<file path="config.mk">
export PLATFORM = asap7
export DESIGN_NAME = fft_seq_agu_flat
export DESIGN_NICKNAME = d
export VERILOG_FILES = /design/src/rtl/fft_seq_agu_if.sv /design/src/rtl/fft_seq_agu.sv /design/src/flat_wrapper.sv
export SDC_FILE = /design/constraint.sdc
export NUM_CORES = 1
export LEC_CHECK = 0
export BUFFER_PORTS_ARGS = -buffer_cell BUFx2_ASAP7_75t_R
export CAP_MARGIN = 20
export CORE_MARGIN = 3
export CORE_UTILIZATION = 45
export CORNER = BC
export CTS_CLUSTER_DIAMETER = 25
export DETAILED_ROUTE_END_ITERATION = 7
export PLACE_DENSITY_LB_ADDON = 0.12
export SLEW_MARGIN = 25
export SYNTH_ARGS = -nofsm -noshare
export SYNTH_HDL_FRONTEND = slang
export SYNTH_SLANG_ARGS = --single-unit
</file>
<file path="constraint.sdc">
# times in ps, capacitances in fF
create_clock -name clk -period 300 [get_ports clk]
set_clock_uncertainty 20 [all_clocks]
set_input_delay 60 -clock clk [delete_from_list [all_inputs] [get_ports clk]]
set_output_delay 60 -clock clk [all_outputs]
set_load 10 [all_outputs]
</file>
<file path="src/rtl/fft_seq_agu_if.sv">
// Bus between fft_seq_agu and the FFT datapath/RAM wrapper.
// The stall input exists only when FFT_SEQ_AGU_STALL_EN is defined.
interface fft_seq_agu_if #(
    parameter int N_LOG2 = 11
);
    logic              start;
`ifdef FFT_SEQ_AGU_STALL_EN
    logic              stall;
`endif
    logic              busy;
    logic              done;
    logic              rdsel;
    logic [N_LOG2-1:0] adra_rd;
    logic [N_LOG2-1:0] adrb_rd;
    logic [N_LOG2-2:0] twiddleadr;
    logic              we0;
    logic              we1;
    logic [N_LOG2-1:0] adra_wr;
    logic [N_LOG2-1:0] adrb_wr;
    logic              outsel;

`ifdef FFT_SEQ_AGU_STALL_EN
    modport master (
        output start, stall,
        input  busy, done, rdsel, adra_rd, adrb_rd, twiddleadr,
        input  we0, we1, adra_wr, adrb_wr, outsel
    );
    modport slave (
        input  start, stall,
        output busy, done, rdsel, adra_rd, adrb_rd, twiddleadr,
        output we0, we1, adra_wr, adrb_wr, outsel
    );
`else
    modport master (
        output start,
        input  busy, done, rdsel, adra_rd, adrb_rd, twiddleadr,
        input  we0, we1, adra_wr, adrb_wr, outsel
    );
    modport slave (
        input  start,
        output busy, done, rdsel, adra_rd, adrb_rd, twiddleadr,
        output we0, we1, adra_wr, adrb_wr, outsel
    );
`endif
endinterface

</file>
<file path="src/rtl/fft_seq_agu.sv">
// Address generator for an in-place radix-2 FFT that ping-pongs between two RAM banks.
// Optional stall input enabled by defining FFT_SEQ_AGU_STALL_EN.
module fft_seq_agu #(
    parameter int N_LOG2   = 11,
    parameter int BFLY_LAT = 2
) (
    input  logic         clk,
    input  logic         reset,
    fft_seq_agu_if.slave bus
);

    localparam int TW_W = N_LOG2 - 1;
    localparam int S_W  = $clog2(N_LOG2);
    localparam int C_W  = (BFLY_LAT > 1) ? $clog2(BFLY_LAT) : 1;

    localparam logic [S_W-1:0]  S_LAST      = S_W'(N_LOG2 - 1);
    localparam logic [TW_W-1:0] I_LAST      = '1;
    localparam logic [C_W-1:0]  CNT_MID_END = C_W'(BFLY_LAT - 1);
    localparam logic [C_W-1:0]  CNT_FIN_END = C_W'((BFLY_LAT > 1) ? BFLY_LAT - 2 : 0);

    localparam logic [1:0] ST_IDLE  = 2'd0;
    localparam logic [1:0] ST_RUN   = 2'd1;
    localparam logic [1:0] ST_DRAIN = 2'd2;
    localparam logic [1:0] ST_DONE  = 2'd3;

    typedef struct packed {
        logic              vld;
        logic              bank;
        logic [N_LOG2-1:0] a;
        logic [N_LOG2-1:0] b;
    } wr_t;

    logic [1:0]      state_q, state_d;
    logic [S_W-1:0]  s_q, s_d;
    logic [TW_W-1:0] i_q, i_d;
    logic [C_W-1:0]  cnt_q, cnt_d;
    logic            rdsel_q, rdsel_d;
    wr_t             pipe_q [BFLY_LAT];
    wr_t             pipe_d [BFLY_LAT];

    logic              stall_w;
    logic              issue;
    logic [N_LOG2-1:0] rd_a, rd_b;
    logic [TW_W-1:0]   tw;
    wr_t               wr_out;

`ifdef FFT_SEQ_AGU_STALL_EN
    assign stall_w = bus.stall;
`else
    assign stall_w = 1'b0;
`endif

    function automatic logic [N_LOG2-1:0] rotl(input logic [N_LOG2-1:0] x,
                                               input logic [S_W-1:0]    sh);
        logic [2*N_LOG2-1:0] t;
        t = {x, x} << sh;
        return t[2*N_LOG2-1 -: N_LOG2];
    endfunction

    // Keeps the top sh bits of the twiddle field; sh never exceeds TW_W.
    function automatic logic [TW_W-1:0] tw_mask(input logic [S_W-1:0] sh);
        logic [TW_W-1:0] ones;
        ones = '1;
        return ~(ones >> sh);
    endfunction

    assign issue = (state_q == ST_RUN);
    assign rd_a  = issue ? rotl({i_q, 1'b0}, s_q) : '0;
    assign rd_b  = issue ? rotl({i_q, 1'b1}, s_q) : '0;
    assign tw    = issue ? (i_q & tw_mask(s_q)) : '0;

    // The final stage drains one cycle short: DONE is the cycle its last write is issued.
    always_comb begin
        state_d = state_q;
        s_d     = s_q;
        i_d     = i_q;
        cnt_d   = cnt_q;
        rdsel_d = rdsel_q;
        if (!stall_w) begin
            case (state_q)
                ST_IDLE: begin
                    if (bus.start) begin
                        state_d = ST_RUN;
                        s_d     = '0;
                        i_d     = '0;
                        rdsel_d = 1'b0;
                    end
                end
                ST_RUN: begin
                    if (i_q == I_LAST) begin
                        cnt_d = '0;
                        if (s_q == S_LAST && BFLY_LAT == 1) state_d = ST_DONE;
                        else                                state_d = ST_DRAIN;
                    end else begin
                        i_d = i_q + 1'b1;
                    end
                end
                ST_DRAIN: begin
                    if (s_q == S_LAST) begin
                        if (cnt_q == CNT_FIN_END) state_d = ST_DONE;
                        else                      cnt_d   = cnt_q + 1'b1;
                    end else if (cnt_q == CNT_MID_END) begin
                        state_d = ST_RUN;
                        s_d     = s_q + 1'b1;
                        i_d     = '0;
                        rdsel_d = s_d[0];
                    end else begin
                        cnt_d = cnt_q + 1'b1;
                    end
                end
                ST_DONE: state_d = ST_IDLE;
                default: state_d = ST_IDLE;
            endcase
        end
    end

    always_comb begin
        for (int k = 0; k < BFLY_LAT; k++) pipe_d[k] = pipe_q[k];
        if (!stall_w) begin
            pipe_d[0] = '{vld: issue, bank: ~rdsel_q, a: rd_a, b: rd_b};
            for (int k = 1; k < BFLY_LAT; k++) pipe_d[k] = pipe_q[k-1];
        end
    end

    // NOTE: the write pipeline is reset along with the FSM so an aborted run
    // cannot leave a stale write enable queued behind the reset.
    always_ff @(posedge clk or posedge reset) begin
        if (reset) begin
            state_q <= ST_IDLE;
            s_q     <= '0;
            i_q     <= '0;
            cnt_q   <= '0;
            rdsel_q <= 1'b0;
            for (int k = 0; k < BFLY_LAT; k++) pipe_q[k] <= '0;
        end else begin
            state_q <= state_d;
            s_q     <= s_d;
            i_q     <= i_d;
            cnt_q   <= cnt_d;
            rdsel_q <= rdsel_d;
            for (int k = 0; k < BFLY_LAT; k++) pipe_q[k] <= pipe_d[k];
        end
    end

    assign wr_out = pipe_q[BFLY_LAT-1];

    assign bus.busy       = (state_q == ST_RUN) || (state_q == ST_DRAIN);
    assign bus.done       = (state_q == ST_DONE);
    assign bus.rdsel      = rdsel_q;
    assign bus.adra_rd    = rd_a;
    assign bus.adrb_rd    = rd_b;
    assign bus.twiddleadr = tw;
    assign bus.we0        = wr_out.vld && !wr_out.bank && !stall_w;
    assign bus.we1        = wr_out.vld &&  wr_out.bank && !stall_w;
    assign bus.adra_wr    = wr_out.a;
    assign bus.adrb_wr    = wr_out.b;
    assign bus.outsel     = 1'(N_LOG2 % 2);

    a_we_exclusive: assert property (@(posedge clk) disable iff (reset) !(bus.we0 && bus.we1));

endmodule
</file>
<file path="src/flat_wrapper.sv">
// flat-port wrapper written by rule: the top's interface ports become plain ports
module fft_seq_agu_flat 
#(
    parameter int N_LOG2   = 11,
    parameter int BFLY_LAT = 2
)
  (clk, reset, bus_start, bus_busy, bus_done, bus_rdsel, bus_adra_rd, bus_adrb_rd, bus_twiddleadr, bus_we0, bus_we1, bus_adra_wr, bus_adrb_wr, bus_outsel);
  fft_seq_agu_if #(.N_LOG2(N_LOG2)) bus_i ();
  input  logic clk;
  input  logic reset;
  input wire logic [$bits(bus_i.start)-1:0] bus_start;
  output wire logic [$bits(bus_i.busy)-1:0] bus_busy;
  output wire logic [$bits(bus_i.done)-1:0] bus_done;
  output wire logic [$bits(bus_i.rdsel)-1:0] bus_rdsel;
  output wire logic [$bits(bus_i.adra_rd)-1:0] bus_adra_rd;
  output wire logic [$bits(bus_i.adrb_rd)-1:0] bus_adrb_rd;
  output wire logic [$bits(bus_i.twiddleadr)-1:0] bus_twiddleadr;
  output wire logic [$bits(bus_i.we0)-1:0] bus_we0;
  output wire logic [$bits(bus_i.we1)-1:0] bus_we1;
  output wire logic [$bits(bus_i.adra_wr)-1:0] bus_adra_wr;
  output wire logic [$bits(bus_i.adrb_wr)-1:0] bus_adrb_wr;
  output wire logic [$bits(bus_i.outsel)-1:0] bus_outsel;
  assign bus_i.start = bus_start;
  assign bus_busy = bus_i.busy;
  assign bus_done = bus_i.done;
  assign bus_rdsel = bus_i.rdsel;
  assign bus_adra_rd = bus_i.adra_rd;
  assign bus_adrb_rd = bus_i.adrb_rd;
  assign bus_twiddleadr = bus_i.twiddleadr;
  assign bus_we0 = bus_i.we0;
  assign bus_we1 = bus_i.we1;
  assign bus_adra_wr = bus_i.adra_wr;
  assign bus_adrb_wr = bus_i.adrb_wr;
  assign bus_outsel = bus_i.outsel;
  fft_seq_agu #(.N_LOG2(N_LOG2), .BFLY_LAT(BFLY_LAT)) u_core (.clk(clk), .reset(reset), .bus(bus_i));
endmodule
</file>
[Word level (Yosys, flattened, before mapping)]
Index checks and enable logic that the tools add are counted.
Word-level totals
  register bits: 66
  RAM bits: 0
  memories kept: 0
  latch bits: 0
  input bits: 3
  bits in read-only memories: 0
Cells by class
  bitwise logic cells: 3
  divide/modulo/power cells: 0
  reductions and logical operators: 12
  equality and inequality tests: 12
  add/subtract/negate cells: 3
  shifts and indexed selects: 3
  $mul: 0
  order comparisons: 0
  multiplexer cells: 27
Operators with widths (number)
  10-bit 2-to-1 mux: 5
  22-bit by 4-bit left shift with 22-bit output: 2
  10-bit case mux with 3 select lines: 1
  11-bit 2-to-1 mux: 2
  4-bit 2-to-1 mux: 3
  10-bit by 1-bit adder with 10-bit output, second input constant: 1
  10-bit bitwise AND: 1
  10-bit equality test, second input constant: 1
  2-bit 2-to-1 mux: 5
  10-bit NOT: 1
  10-bit by 4-bit right shift with 10-bit output, first input constant: 1
  2-bit inequality test, second input constant: 4
  2-bit case mux with 4 select lines: 1
  4-bit case mux with 2 select lines: 1
  4-bit AND reduction: 2
  1-bit 2-to-1 mux: 7
  5-bit AND reduction: 1
  4-bit by 1-bit adder with 4-bit output, second input constant: 1
  2-bit equality test, second input constant: 2
  4-bit equality test, second input constant: 1
  1-bit case mux with 2 select lines: 2
  2-bit nonzero test: 2
  3-bit by 1-bit inequality test with 1-bit output, second input constant: 1
  3-bit inequality test, second input constant: 1
  10 further kinds: 11

[Logic depth before layout (Yosys ltp)]
Gate-level depths: netlist (run 1).
  depth after elaboration: 4
  depth in mapped cells: 8
  mapped depth without buffers: 6

[Worst setup path after synthesis (run 1)]
OpenSTA, ideal clock, no wires.
  path type: flip-flop to output port
  start: reg u_core.s_q[0]
  end: out bus_adrb_rd[6]
  path slack: 12.1 ps
  buffers on the path: 2
  arrival time: 207.9 ps
  stages on the path, launching flop included: 7
  cells stage by stage: DFFASRHQNx1 INVx1 BUFx2 AO21x1 AO22x1 AO221x1 BUFx2
RTL lines
  from (decl): RTL line fft_seq_agu.sv:34  | logic [S_W-1:0] s_q, s_d;
  from (signal assigned): RTL line fft_seq_agu.sv:130  | s_q <= '0;
  from (signal assigned): RTL line fft_seq_agu.sv:137  | s_q <= s_d;
  to (decl): RTL line flat_wrapper.sv:16  | output wire logic [$bits(bus_i.adrb_rd)-1:0] bus_adrb_rd;

[Final worst setup path (run 1)]
  start: reg u_core.s_q[1]
  end: out bus_adra_rd[1]
On the way
  word-level cells in the longest chain between the ends: 2
Ends and longest elaborated chain
  22-bit by 4-bit left shift with 22-bit output: RTL line fft_seq_agu.sv:56  | t = {x, x} << sh;
  11-bit 2-to-1 mux: RTL line fft_seq_agu.sv:68  | assign rd_a = issue ? rotl({i_q, 1'b0}, s_q) : '0;
  to (decl): RTL line flat_wrapper.sv:15  | output wire logic [$bits(bus_i.adra_rd)-1:0] bus_adra_rd;
No other way between the ends.

==> impl_results.md, run 1 <==
* Status: finished with violations
* Failing checks: setup timing
* Leakage power at 40.19 nW
* Clock tree root driver cell: BUFx4
* Initial Util at between 40% and 50%
* Clock tree buffer depth at 2
* Num rows at 39
* Vias in the first global route at 3,662
* Gr usage total at 5.328%
* Yosys top cell area share at between 40 and 50%
* Synth warn at 1
* Unrepaired setup endpoints after global routing: true
* Adder-cell share of the synthesized area at 0%
* Xor and xnor area share after synthesis at less than 1%
* Hold Crit Class: in2async
* Die width at 17.04 um
* Max_slew headroom at between 60% and 70%
* CTS clk-pin slew, worst paths at approximately 17 ps
* Clock latency on the worst-skew pair at 47 ps
* Crit Path Class: reg2out
* Pwr dens at about 34,000 nW/um^2
* Chip height at 17.04 um
* DP HPWL at 994.4 um
* 1st-iter DRT viols at 180
* Fraction of layout cells with a size suffix above 1 at 40.67%
* Total clock sinks at 65
* Layout fillers at 647
* H-Tree Depth at 3
* Die Area at 290.3 sq um
* CTS tree: built
* Overflow after GRT at 0
* Overall Power at 2.341 mW
* Simple-gate share of the synthesized area at between 10% and 20%
* Top post-synthesis cells by area: DFFASRHQNx1, BUFx2, INVx1
* Element type at the critical path start: flip-flop
* N_diodes at 0
* Post-Syn Instances at between 400 and 500
* Max-Cap Viols at 0
* Layout Nets at 535
* Critical path capture point type: output pin
* Mapped cell area at between 50 and 60 sq um
* Final wirelength at 1289 um
* Setup ws final at -31.64 ps
* Slew Limit Fails at 0
* Leading cell type in the layout, fill and taps excluded: INVx1
* Synthesized flop and latch total at 65
* Core box area at 115.4 sq um
* Buffers on Ports at 61
* # DRC at 0
* Fin crit share at 110.5%
* Routed WL per cell at 2.099 um
* Cts bufs inserted at 9
* DR pass1 iterations at 5
* Post-synthesis compound-gate area fraction at roughly 24%
* Placed Cells at 579
* Synth Area per Inst at 0.1321 sq um
* Most frequent cells in the layout: INVx1, TIEHIx1, DFFASRHQNx1
* Vias per std cell at 6.544
* Final Setup Violations at 24
* Hold Buf Count CTS at 0
* Crit-path max FO at 7
* Setup_tns at -603.3 ps
* Synth area leader: DFFASRHQNx1
* Slew @ Worst Pin at ~110 ps
* Gpl congestion at ~0.6
* Multi-input gate area at around 22 sq um
* Peak supply drop at 13,030 uV
* Fmax at between 3 and 4 GHz
* Non-filler instance count after layout at 614
* Antenna Nets Post-Route at 0
* Distinct cell type count of the synthesized netlist at 33
* Area Overhead vs Synth at 24.84%
* Largest net degree at the start of global routing at 37
* First-pass GRT wire length at 1952 um
* Crit path arrival time at 252 ps
* Crit path time final at 331.6 ps
* Final Hold Fails at 0
* Sequential area share after synthesis at between 40% and 50%
* Total I/O pin count at 63
* Reg area at 24.64 sq um
* CP required at roughly 220 ps
* Via count at 4,018
* Main combinational cell family by area after synthesis: compound AO/OA/AOI/OAI gates
## flip-flops by register name, indices dropped and copies added, names as in the netlist
register and cells:
u_core.pipe_q 26, u_core.s_q 4, u_core.bus.adra_wr 11, u_core.bus.adrb_wr 11, u_core.cnt_q 1, u_core.i_q 10
u_core.state_q 2
## area by class of cell
class                   instances  area share, %
flip-flops and latches         65          36.00
multi-input cells             209          32.83
repair buffers                109          16.40
inverters                      72          4.751
tie cells                      66          4.218
well taps                      78          3.323
clock buffers                  11          2.024
clock inverters                 4         0.4474
## metal layers
metal,global-route usage [%],up-vias,wire [um]
M3,11.86,250,686
M7,0,-,0
M5,1.490,0,39
M2,10.23,2202,431
M1,-,1514,-
M4,2.120,52,131
M6,0,0,0
## cell usage after synthesis
cell type,count
OR3x1,17
INVx2,2
OAI21x1,5
DFFASRHQNx1,65
AO22x1,13
NAND2x1,16
BUFx3,6
AOI211x1,3
OR5x1,1
BUFx6f,1
OR4x1,5
OA211x2,19
NOR2x1,9
AO222x2,1
AO221x1,11
OA21x2,21
INVx1,70
XNOR2x2,2
BUFx2,60
AND2x2,18
AND5x1,1
AOI21x1,4
XNOR2x1,1
AND4x1,3
AND3x2,1
OAI22x1,2
OR2x2,6
AO32x1,5
AND3x1,13
BUFx4f,1
AO21x1,31
TIEHIx1,1
AO211x2,1
## cells by family after synthesis
group	count (synthesis)
other	1
and+or+nand+nor	90
DFF	65
buffers and inverters	140
xor gates and xnor gates	3
AOI/OAI and AO/OA	116
## where the power goes
part           total, mW  switching (mW)  internal [mW]
combinational       1.63           0.961          0.666
clock              0.244           0.121          0.123
sequential         0.470          0.0525          0.418
total               2.34            1.13           1.21
## repair_timing
action                                  4_1_cts  5_1_grt
setup buffers                                16        2
resized for setup                           109       11
gates cloned                                  3        0
endpoints found under the setup margin       25       27
hold endpoints to repair                      0        0
pin swaps                                    25       17
## stage by stage
step | worst slack (ps) | hold slack, ps | util [%] | cell area [sq um]
after floorplan | 12.09 | 10.83 | - | 57.66
after global placement | 10.86 | 10.89 | 53.75 | 62.04
after detailed placement | 9.004 | 11.10 | 53.75 | 62.04
after CTS | -32.45 | 8.487 | 58.90 | 67.99
after global routing | -38.61 | 8.895 | 59.29 | 68.44
final | -31.64 | 6.883 | 59.29 | 68.44
## worst paths after layout
path	start	endpoint	slack (ps)	cells after the start
max	u_core.s_q[1]$_DFFE_PP0P_	bus_adra_rd[1]	-32	8
min	reset	u_core.bus.adra_wr[6]$_DFF_PP0_	7	2
max reg2reg	u_core.s_q[0]$_DFFE_PP0P_	u_core.i_q[6]$_DFFE_PP0P_	50	6
min reg2reg	u_core.pipe_q[30]$_DFF_PP0_	u_core.bus.adrb_wr[6]$_DFF_PP0_	8	1
max in group asynchronous	reset	u_core.bus.adra_wr[1]$_DFF_PP0_	185	3
min in group clk	u_core.pipe_q[30]$_DFF_PP0_	u_core.bus.adrb_wr[6]$_DFF_PP0_	8	1
## worst max-delay path: stages (launching register included)
cell and delay (ps):
DFFASRHQNx1 44, BUFx3 19, BUFx6f 17, BUFx6f 14, OA21x2 20, AO22x2 22
AO21x1 19, AO32x1 29, BUFx6f 19
Note: power is estimated with default switching activity, not from simulation.
==> run 2, diff against run 1 <==
--- a/config.mk
+++ b/config.mk
@@ -5,6 +5,7 @@
 export SDC_FILE = /design/constraint.sdc
 export NUM_CORES = 1
 export LEC_CHECK = 0
+export ABC_AREA = 1
 export BUFFER_PORTS_ARGS = -buffer_cell BUFx2_ASAP7_75t_R
 export CAP_MARGIN = 20
 export CORE_MARGIN = 3
==> run 2 against run 1 <==
  * The run still ends with setup timing unresolved
  * Wire length down 4.5%
  * Die area up 6.5%
  * Count of clock-buffer cells in the layout up 2
  * Synthesized cell count up 12%
  * Register-to-register slack better by 27 ps
  * Utilization down 4.0 points
  * Global-route usage down 0.25 points
  * Sequential power down 53%
  * Highest routed layer unchanged
  * Final area up 5.8%
  * Clock power up 9.4%
  * Critical path type unchanged
  * Worst setup slack better by 23 ps
==> impl_results.md, run 2 <==
* Hold_ws at 7.570 ps (+0.6869 ps)
* Most common cell in the netlist: OAI21x1
* Antenna Nets Post-Route at 0 (unchanged)
* Max-Cap Viols at 0 (unchanged)
* CTS tree: built
* R2R depth at 8 (+2)
* WL M2 at 437 um (+1.4%)
* Crit path time final at 308.7 ps (-22.98 ps)
* Failing checks: setup timing
* Clock latency on the worst-skew pair at 47 ps (about the same)
* Layout fillers at 756 (+17%)
* Status: finished with violations
* Num rows at 42 (+7.7%)
* WL M3 at 627 um (-8.6%)
* Leakage power at 47.58 nW (+18%)
* CP required at 220 ps (about the same)
* Synth top cells by count: OAI21x1, INVx1, DFFASRHQNx1
* RR Endpoint: u_core.i_q[1]$_DFFE_PP0P_
* N_diodes at 0 (unchanged)
* Core box area at 131.0 sq um (+14%)
* Fin crit share at 102.9% (-7.7 points)
* Ys async rst share at 100.0% (unchanged)
* DR pass1 iterations at 4 (-1)
* Synth area leader: DFFASRHQNx1
* Unrepaired setup endpoints after global routing: true
* Slew @ Worst Pin at 95.32 ps (-16.72 ps)
* Routed WL per cell at 1.891 um (-9.9%)
* Element type at the critical path start: flip-flop
* CTS clk-pin slew, worst paths at 17 ps (about the same)
* Gpl congestion at 0.5698 (-4.0%)
* DP Area at 66.44 sq um (+7.1%)
* Clock tree root driver cell: BUFx4
* Buffers on Ports at 61 (unchanged)
* Crit-path max FO at 19 (+12)
* Setup_tns at -109.1 ps (+494.2 ps)
* Clock tree buffer depth at 2 (unchanged)
* Sequential area share after synthesis at 40.79% (-4.2 points)
* Layout Nets at 565 (+5.6%)
* Largest net degree at the start of global routing at 41 (+11%)
* DP HPWL at 978.4 um (-1.6%)
* Max_slew headroom at 70.21% (+5.2 points)
* Crit path arrival time at 229 ps (-23 ps)
* Area Overhead vs Synth at 19.86%
* Final instance area at 72.40 sq um (+5.8%)
* Chip height at 17.59 um (+3.2%)
* Fraction of layout cells with a size suffix above 1 at 26.46% (-14 points)
* Distinct cell type count of the synthesized netlist at 27 (-18%)
* Sw Ratio at 26.55% (-22 points)
* Final wirelength at 1231 um (-4.5%)
* Cts bufs inserted at 9 (unchanged)
* Synth warn at 1 (unchanged)
* Vias in the first global route at 3,772 (+3.0%)
* Via count at 3,945 (-1.8%)
* R2R Setup Slk at 77 ps (+27 ps)
* Clock power frac at 52.7% (+42 points)
* Register share of total power at 44.0% (+24 points)
* Fmax at 3.240 GHz (+7.4%)
* Post-Syn Instances at 463 (+12%)
* Hold Crit Class: in2async
* Overflow after GRT at 0 (unchanged)
* Synthesized flop and latch total at 65 (unchanged)
* Sw Pwr at 0.1346 mW (-88%)
* Final Setup Violations at 22 (-8.3%)
* Synth Area per Inst at 0.1305 sq um (-1.2%)
* Largest Register: u_core.pipe_q
* Most frequent cells in the layout: OAI21x1, INVx1, TIEHIx1
* Peak supply drop at 3687 uV (-72%)
* Slew Limit Fails at 0 (unchanged)
* Die Area at 309.2 sq um (+6.5%)
* Non-filler instance count after layout at 651 (+6.0%)
* # DRC at 0 (unchanged)
* Setup ws final at -8.660 ps (+22.98 ps)
* Max reg flops at 26 (unchanged)
* Gate power share at 3.3% (-66 points)
* Vias per std cell at 6.060 (-7.4%)
* Worst Setup SP: u_core.s_q[3]$_DFFE_PP0P_
* Placed Cells at 624 (+7.8%)
* Die width at 17.59 um (+3.2%)
* Internal power at 0.3723 mW (-69%)
* Leading cell type in the layout, fill and taps excluded: OAI21x1
* Gr usage total at 5.083% (-0.25 points)
* Critical path capture point type: output pin
* Crit Path Class: reg2out
* 1st-iter DRT viols at 53 (-71%)
* M4 wire length at 121 um (-7.6%)
* H-Tree Depth at 3 (unchanged)
* Mapped cell area at 60.41 sq um (+10%)
* Total I/O pin count at 63 (unchanged)
* First-pass GRT wire length at 1973 um (+1.1%)
* Pwr dens at 7001 nW/um^2 (-80%)
* Initial Util at 46.09% (-1.4 points)
* FF-to-FF Start: u_core.i_q[0]$_DFFE_PP0P_
* Main synth FF type: DFFASRHQNx1
* Top post-synthesis cells by area: DFFASRHQNx1, OAI21x1, NAND2x1
* Overall Power at 0.5069 mW (-78%)
* Total clock sinks at 65 (unchanged)
* Final Hold Fails at 0 (unchanged)
* Yosys top cell area share at 40.79% (-4.2 points)
-- run 2: changes by cell type after synthesis, moves of 12 or more --
cell / delta
AO21x1: -16
AO22x1: -13
AOI21x1: +34
NAND2x1: +40
NOR2x1: +22
OA211x2: -12
OA21x2: -20
OAI21x1: +70
OR3x1: -15
-- run 2: timing repair --
| item | in CTS | in global routing |
|---|---|---|
| hold endpoints to repair | 0 | 0 |
| cloned | 2 | 0 |
| setup buffers | 6 | 3 |
| gates resized for setup | 92 | 7 |
| hold buffers | 0 | 0 |
| pin swaps | 30 | 20 |
| setup endpoints to repair | 29 | 28 |
-- run 2: power groups by stage --
stage / Sequential, mW / Clock, mW / Combinational (mW)
final: 0.223 / 0.267 / 0.0167
after global routing: 0.223 / 0.283 / 0.0184
after CTS: 0.223 / 0.272 / 0.0167
after detailed placement: 0.229 / 0 / 0.0167
after global placement: 0.229 / 0 / 0.0165
after floorplan: 0.230 / 0 / 0.0142
-- run 2: worst max-delay path: stages, from the launching register on --
cell         delay (ps)
DFFASRHQNx1          47
BUFx3                20
AND3x1               21
BUFx10               21
OAI21x1              20
NAND2x1              19
BUFx6f               19
-- run 2: how the worst max path moves through the flow --
| stage | to | slack (ps) |
|---|---|---|
| after CTS | bus_adrb_rd[2] | -10 |
| final | bus_adrb_rd[10] | -9 |
| after global routing | bus_adra_rd[9] | -18 |
| after detailed placement | bus_adrb_rd[2] | 23 |
| after global placement | bus_adrb_rd[2] | 24 |
| after floorplan | bus_adrb_rd[7] | 30 |
-- run 2: area by class of cell --
cell class              count  area (sq um)  area share, %
well taps                  84         2.449          3.383
clock buffers              13         1.691          2.336
tie cells                  66         2.887          3.987
repair buffers             86         9.171          12.67
clock inverters             3        0.2333         0.3222
multi-input cells         255         27.59          38.10
flip-flops and latches     65         24.64          34.03
inverters                  78         3.674          5.075
repair inverters            1       0.07290         0.1007
-- run 2: kinds of logic (layout without fill, tap and decap cells) --
logic type / count (synthesis) / after routing / synth area share, %
AO/OA/AOI/OAI: 136 / 136 / 25.51
XOR/XNOR: 1 / 1 / 0.2655
buffers and inverters: 142 / 181 / 14.82
flip-flops: 65 / 65 / 40.79
other: 1 / 66 / 0.07241
AND/OR/NAND/NOR: 118 / 118 / 18.54
-- run 2: metal layers --
metal / global-route usage [%] / share of wire (%)
M7: 0 / 0
M6: 0 / 0
M5: 1.761 / 3.7
M4: 2.382 / 9.8
M3: 10.29 / 51
M2: 10.33 / 35
-- run 2: per-stage QoR --
step | utilization (%) | setup WS [ps]
global placement | 50.70 | 24.11
finish | 55.25 | -8.660
detailed placement | 50.70 | 22.66
global route | 55.25 | -17.80
CTS | 54.84 | -9.789
floorplan | - | 29.97
==> run 3, diff against run 2 <==
==> constraint.sdc (replaced) <==
# times in ps, capacitances in fF
create_clock -name clk -period 320 [get_ports clk]
set_clock_uncertainty 20 [all_clocks]
set_input_delay 64 -clock clk [delete_from_list [all_inputs] [get_ports clk]]
set_output_delay 64 -clock clk [all_outputs]
set_load 10 [all_outputs]
==> run 3 against run 2 <==
  * Utilization shrank 0.18 points
  * Critical endpoint is now bus_adrb_rd[0]
  * Worst setup slack improved by 11 ps
  * Cell count is 0.31% higher
  * Power is 3.2% lower
  * Sequential power is 6% lower
  * First-iteration DRC count is 120% higher
  * The flow now finishes without violations
==> impl_results.md, run 3 (same netlist as run 2, synthesis figures left out) <==
* Status: complete, no violations
* Vias per std cell at 6.113 (+0.88%)
* CTS tree: built
* H-Tree Depth at 3 (unchanged)
* 1st-iter DRT viols at 118 (+120%)
* Leading cell type in the layout, fill and taps excluded: OAI21x1
* WL M3 at 615 um (-1.9%)
* Final Setup Violations at 0 (-100%)
* Layout Nets at 567 (+0.35%)
* Cts bufs inserted at 9 (unchanged)
* Hold Buf Count CTS at 0 (unchanged)
* N_diodes at 0 (unchanged)
* Total clock sinks at 65 (unchanged)
* Crit path arrival time at 234 ps (+5 ps)
* Element type at the critical path start: flip-flop
* Slew @ Worst Pin at 108.3 ps (+12.97 ps)
* Fraction of layout cells with a size suffix above 1 at 27.59% (+1.1 points)
* DR pass1 iterations at 3 (-1)
* Routed WL per cell at 1.888 um (-0.14%)
* Max reg flops at 26 (unchanged)
* Initial Util at 46.09% (unchanged)
* First-pass GRT wire length at 1943 um (-1.5%)
* Max_slew headroom at 66.16% (-4.1 points)
* Setup_tns at 0 ps (+109.1 ps)
* Antenna Nets Post-Route at 0 (unchanged)
* Unrepaired setup endpoints after global routing: true
* Most frequent cells in the layout: OAI21x1, INVx1, TIEHIx1
* Final wirelength at 1233 um (+0.16%)
* Placed Cells at 621 (-0.48%)
* Max layer used: M5
* Non-filler instance count after layout at 653 (+0.31%)
* Die Area at 309.2 sq um (unchanged)
* Slew Limit Fails at 0 (unchanged)
* Pwr dens at 6797 nW/um^2 (-2.9%)
* Gpl congestion at 0.5553 (-2.5%)
* Multi-input gate area at 27.83 sq um (+0.90%)
* Hold Path Cell Cnt at 1
* Core box area at 131.0 sq um (unchanged)
* Chip height at 17.59 um (unchanged)
* Clock tree root driver cell: BUFx4
* Overall Power at 0.4906 mW (-3.2%)
* M4 wire length at 119 um (-1.7%)
* Largest net degree at the start of global routing at 38 (-7.3%)
* Clock tree buffer depth at 2 (unchanged)
* Crit-path max FO at 7 (-12)
* Hold Crit Class: reg2reg
* Die width at 17.59 um (unchanged)
* Peak supply drop at 3090 uV (-16%)
* Vias in the first global route at 3,758 (-0.37%)
* Largest Register: u_core.pipe_q
* DP HPWL at 959.9 um (-1.9%)
* Clock latency on the worst-skew pair at 47 ps (about the same)
* Crit path time final at 318.0 ps
* Reg area at 24.64 sq um (unchanged)
* Final Hold Fails at 0 (unchanged)
* Leakage power at 46.13 nW (-3.1%)
* Crit Path Class: reg2out
* Max-Cap Viols at 0 (unchanged)
* CTS clk-pin slew, worst paths at 17 ps (about the same)
* Num rows at 42 (unchanged)
* WL M2 at 446 um (+2.1%)
* # DRC at 0 (unchanged)
* Fmax at 3.144 GHz
* Overflow after GRT at 0 (unchanged)
* Via count at 3,992 (+1.2%)
* Gr usage total at 5.008% (-0.075 points)
* Layout fillers at 731 (-3.3%)
* Buffers on Ports at 61 (unchanged)
* Fin crit share at about 99%
* R2R depth at 10 (+2)
* CP required at 236 ps (+16 ps)
* Area Overhead vs Synth at 19.48%
* Total I/O pin count at 63 (unchanged)
* Critical path capture point type: output pin
==> run 3: changes by cell type in the layout (fill, tap and decap cells not counted), sizes merged <==
| cell | previous run | this run |
|---|---|---|
| INV | 82 | 81 |
| BUF | 99 | 102 |
==> run 3: layer usage <==
metal	GRT usage (%)	up-vias
M3	10.28	184
M2	10.05	2219
M4	2.228	47
M6	0	0
M1	-	1542
M7	0	-
M5	1.827	0
==> run 3: path summary, 6_finish.rpt <==
| check | start | end | slack, ps |
|---|---|---|---|
| hold / removal | u_core.pipe_q[36]$_DFF_PP0_ | u_core.bus.adra_wr[1]$_DFF_PP0_ | 9 |
| hold reg to reg | u_core.pipe_q[36]$_DFF_PP0_ | u_core.bus.adra_wr[1]$_DFF_PP0_ | 9 |
| max in group asynchronous | reset | u_core.bus.adrb_wr[10]$_DFF_PP0_ | 200 |
| setup reg to reg | u_core.s_q[0]$_DFFE_PP0P_ | u_core.i_q[0]$_DFFE_PP0P_ | 84 |
| min in group asynchronous | reset | u_core.bus.adra_wr[6]$_DFF_PP0_ | 14 |
| setup / recovery | u_core.s_q[0]$_DFFE_PP0P_ | bus_adrb_rd[0] | 2 |
==> run 3: area by class of cell <==
class | instances | area share (%)
flip-flops and latches | 65 | 34.14
clock buffers | 14 | 2.586
well taps | 84 | 3.394
multi-input cells | 255 | 38.57
tie cells | 66 | 4.000
repair buffers | 88 | 11.86
inverters | 78 | 5.091
repair inverters | 1 | 0.1010
clock inverters | 2 | 0.2626
==> run 3: critical path, stage by stage, from the launching register on <==
cell,delay [ps]
DFFASRHQNx1,44
BUFx3,19
BUFx6f,17
NOR2x2,11
OAI21x1,22
AOI21x1,17
OAI21x1,17
OAI21x1,15
BUFx6f,19
==> run 3: repair_timing <==
| action | CTS | global route |
|---|---|---|
| resized for setup | 35 | 48 |
| pin swaps | 14 | 29 |
| setup buffers | 8 | 7 |
| endpoints found under the setup margin | 26 | 24 |
| gates cloned | 1 | 0 |
==> run 3: where the power goes <==
part	switching [mW]	leakage [nW]	internal, mW
Combinational	0.0145	37.0	0.00115
Clock	0.114	1.71	0.152
Sequential	0	7.42	0.209
==> run 3: per-stage QoR <==
stage	hold slack, ps	setup WS [ps]	utilization [%]	instance area, sq um
3_3_place_gp	10.85	39.74	50.41	66.06
4_1_cts	8.909	-0.5285	53.19	69.71
5_1_grt	10.35	-8.253	55.07	72.17
2_1_floorplan	10.83	45.97	-	63.25
3_5_place_dp	11.05	37.17	50.41	66.06
6_report	8.552	1.975	55.07	72.17
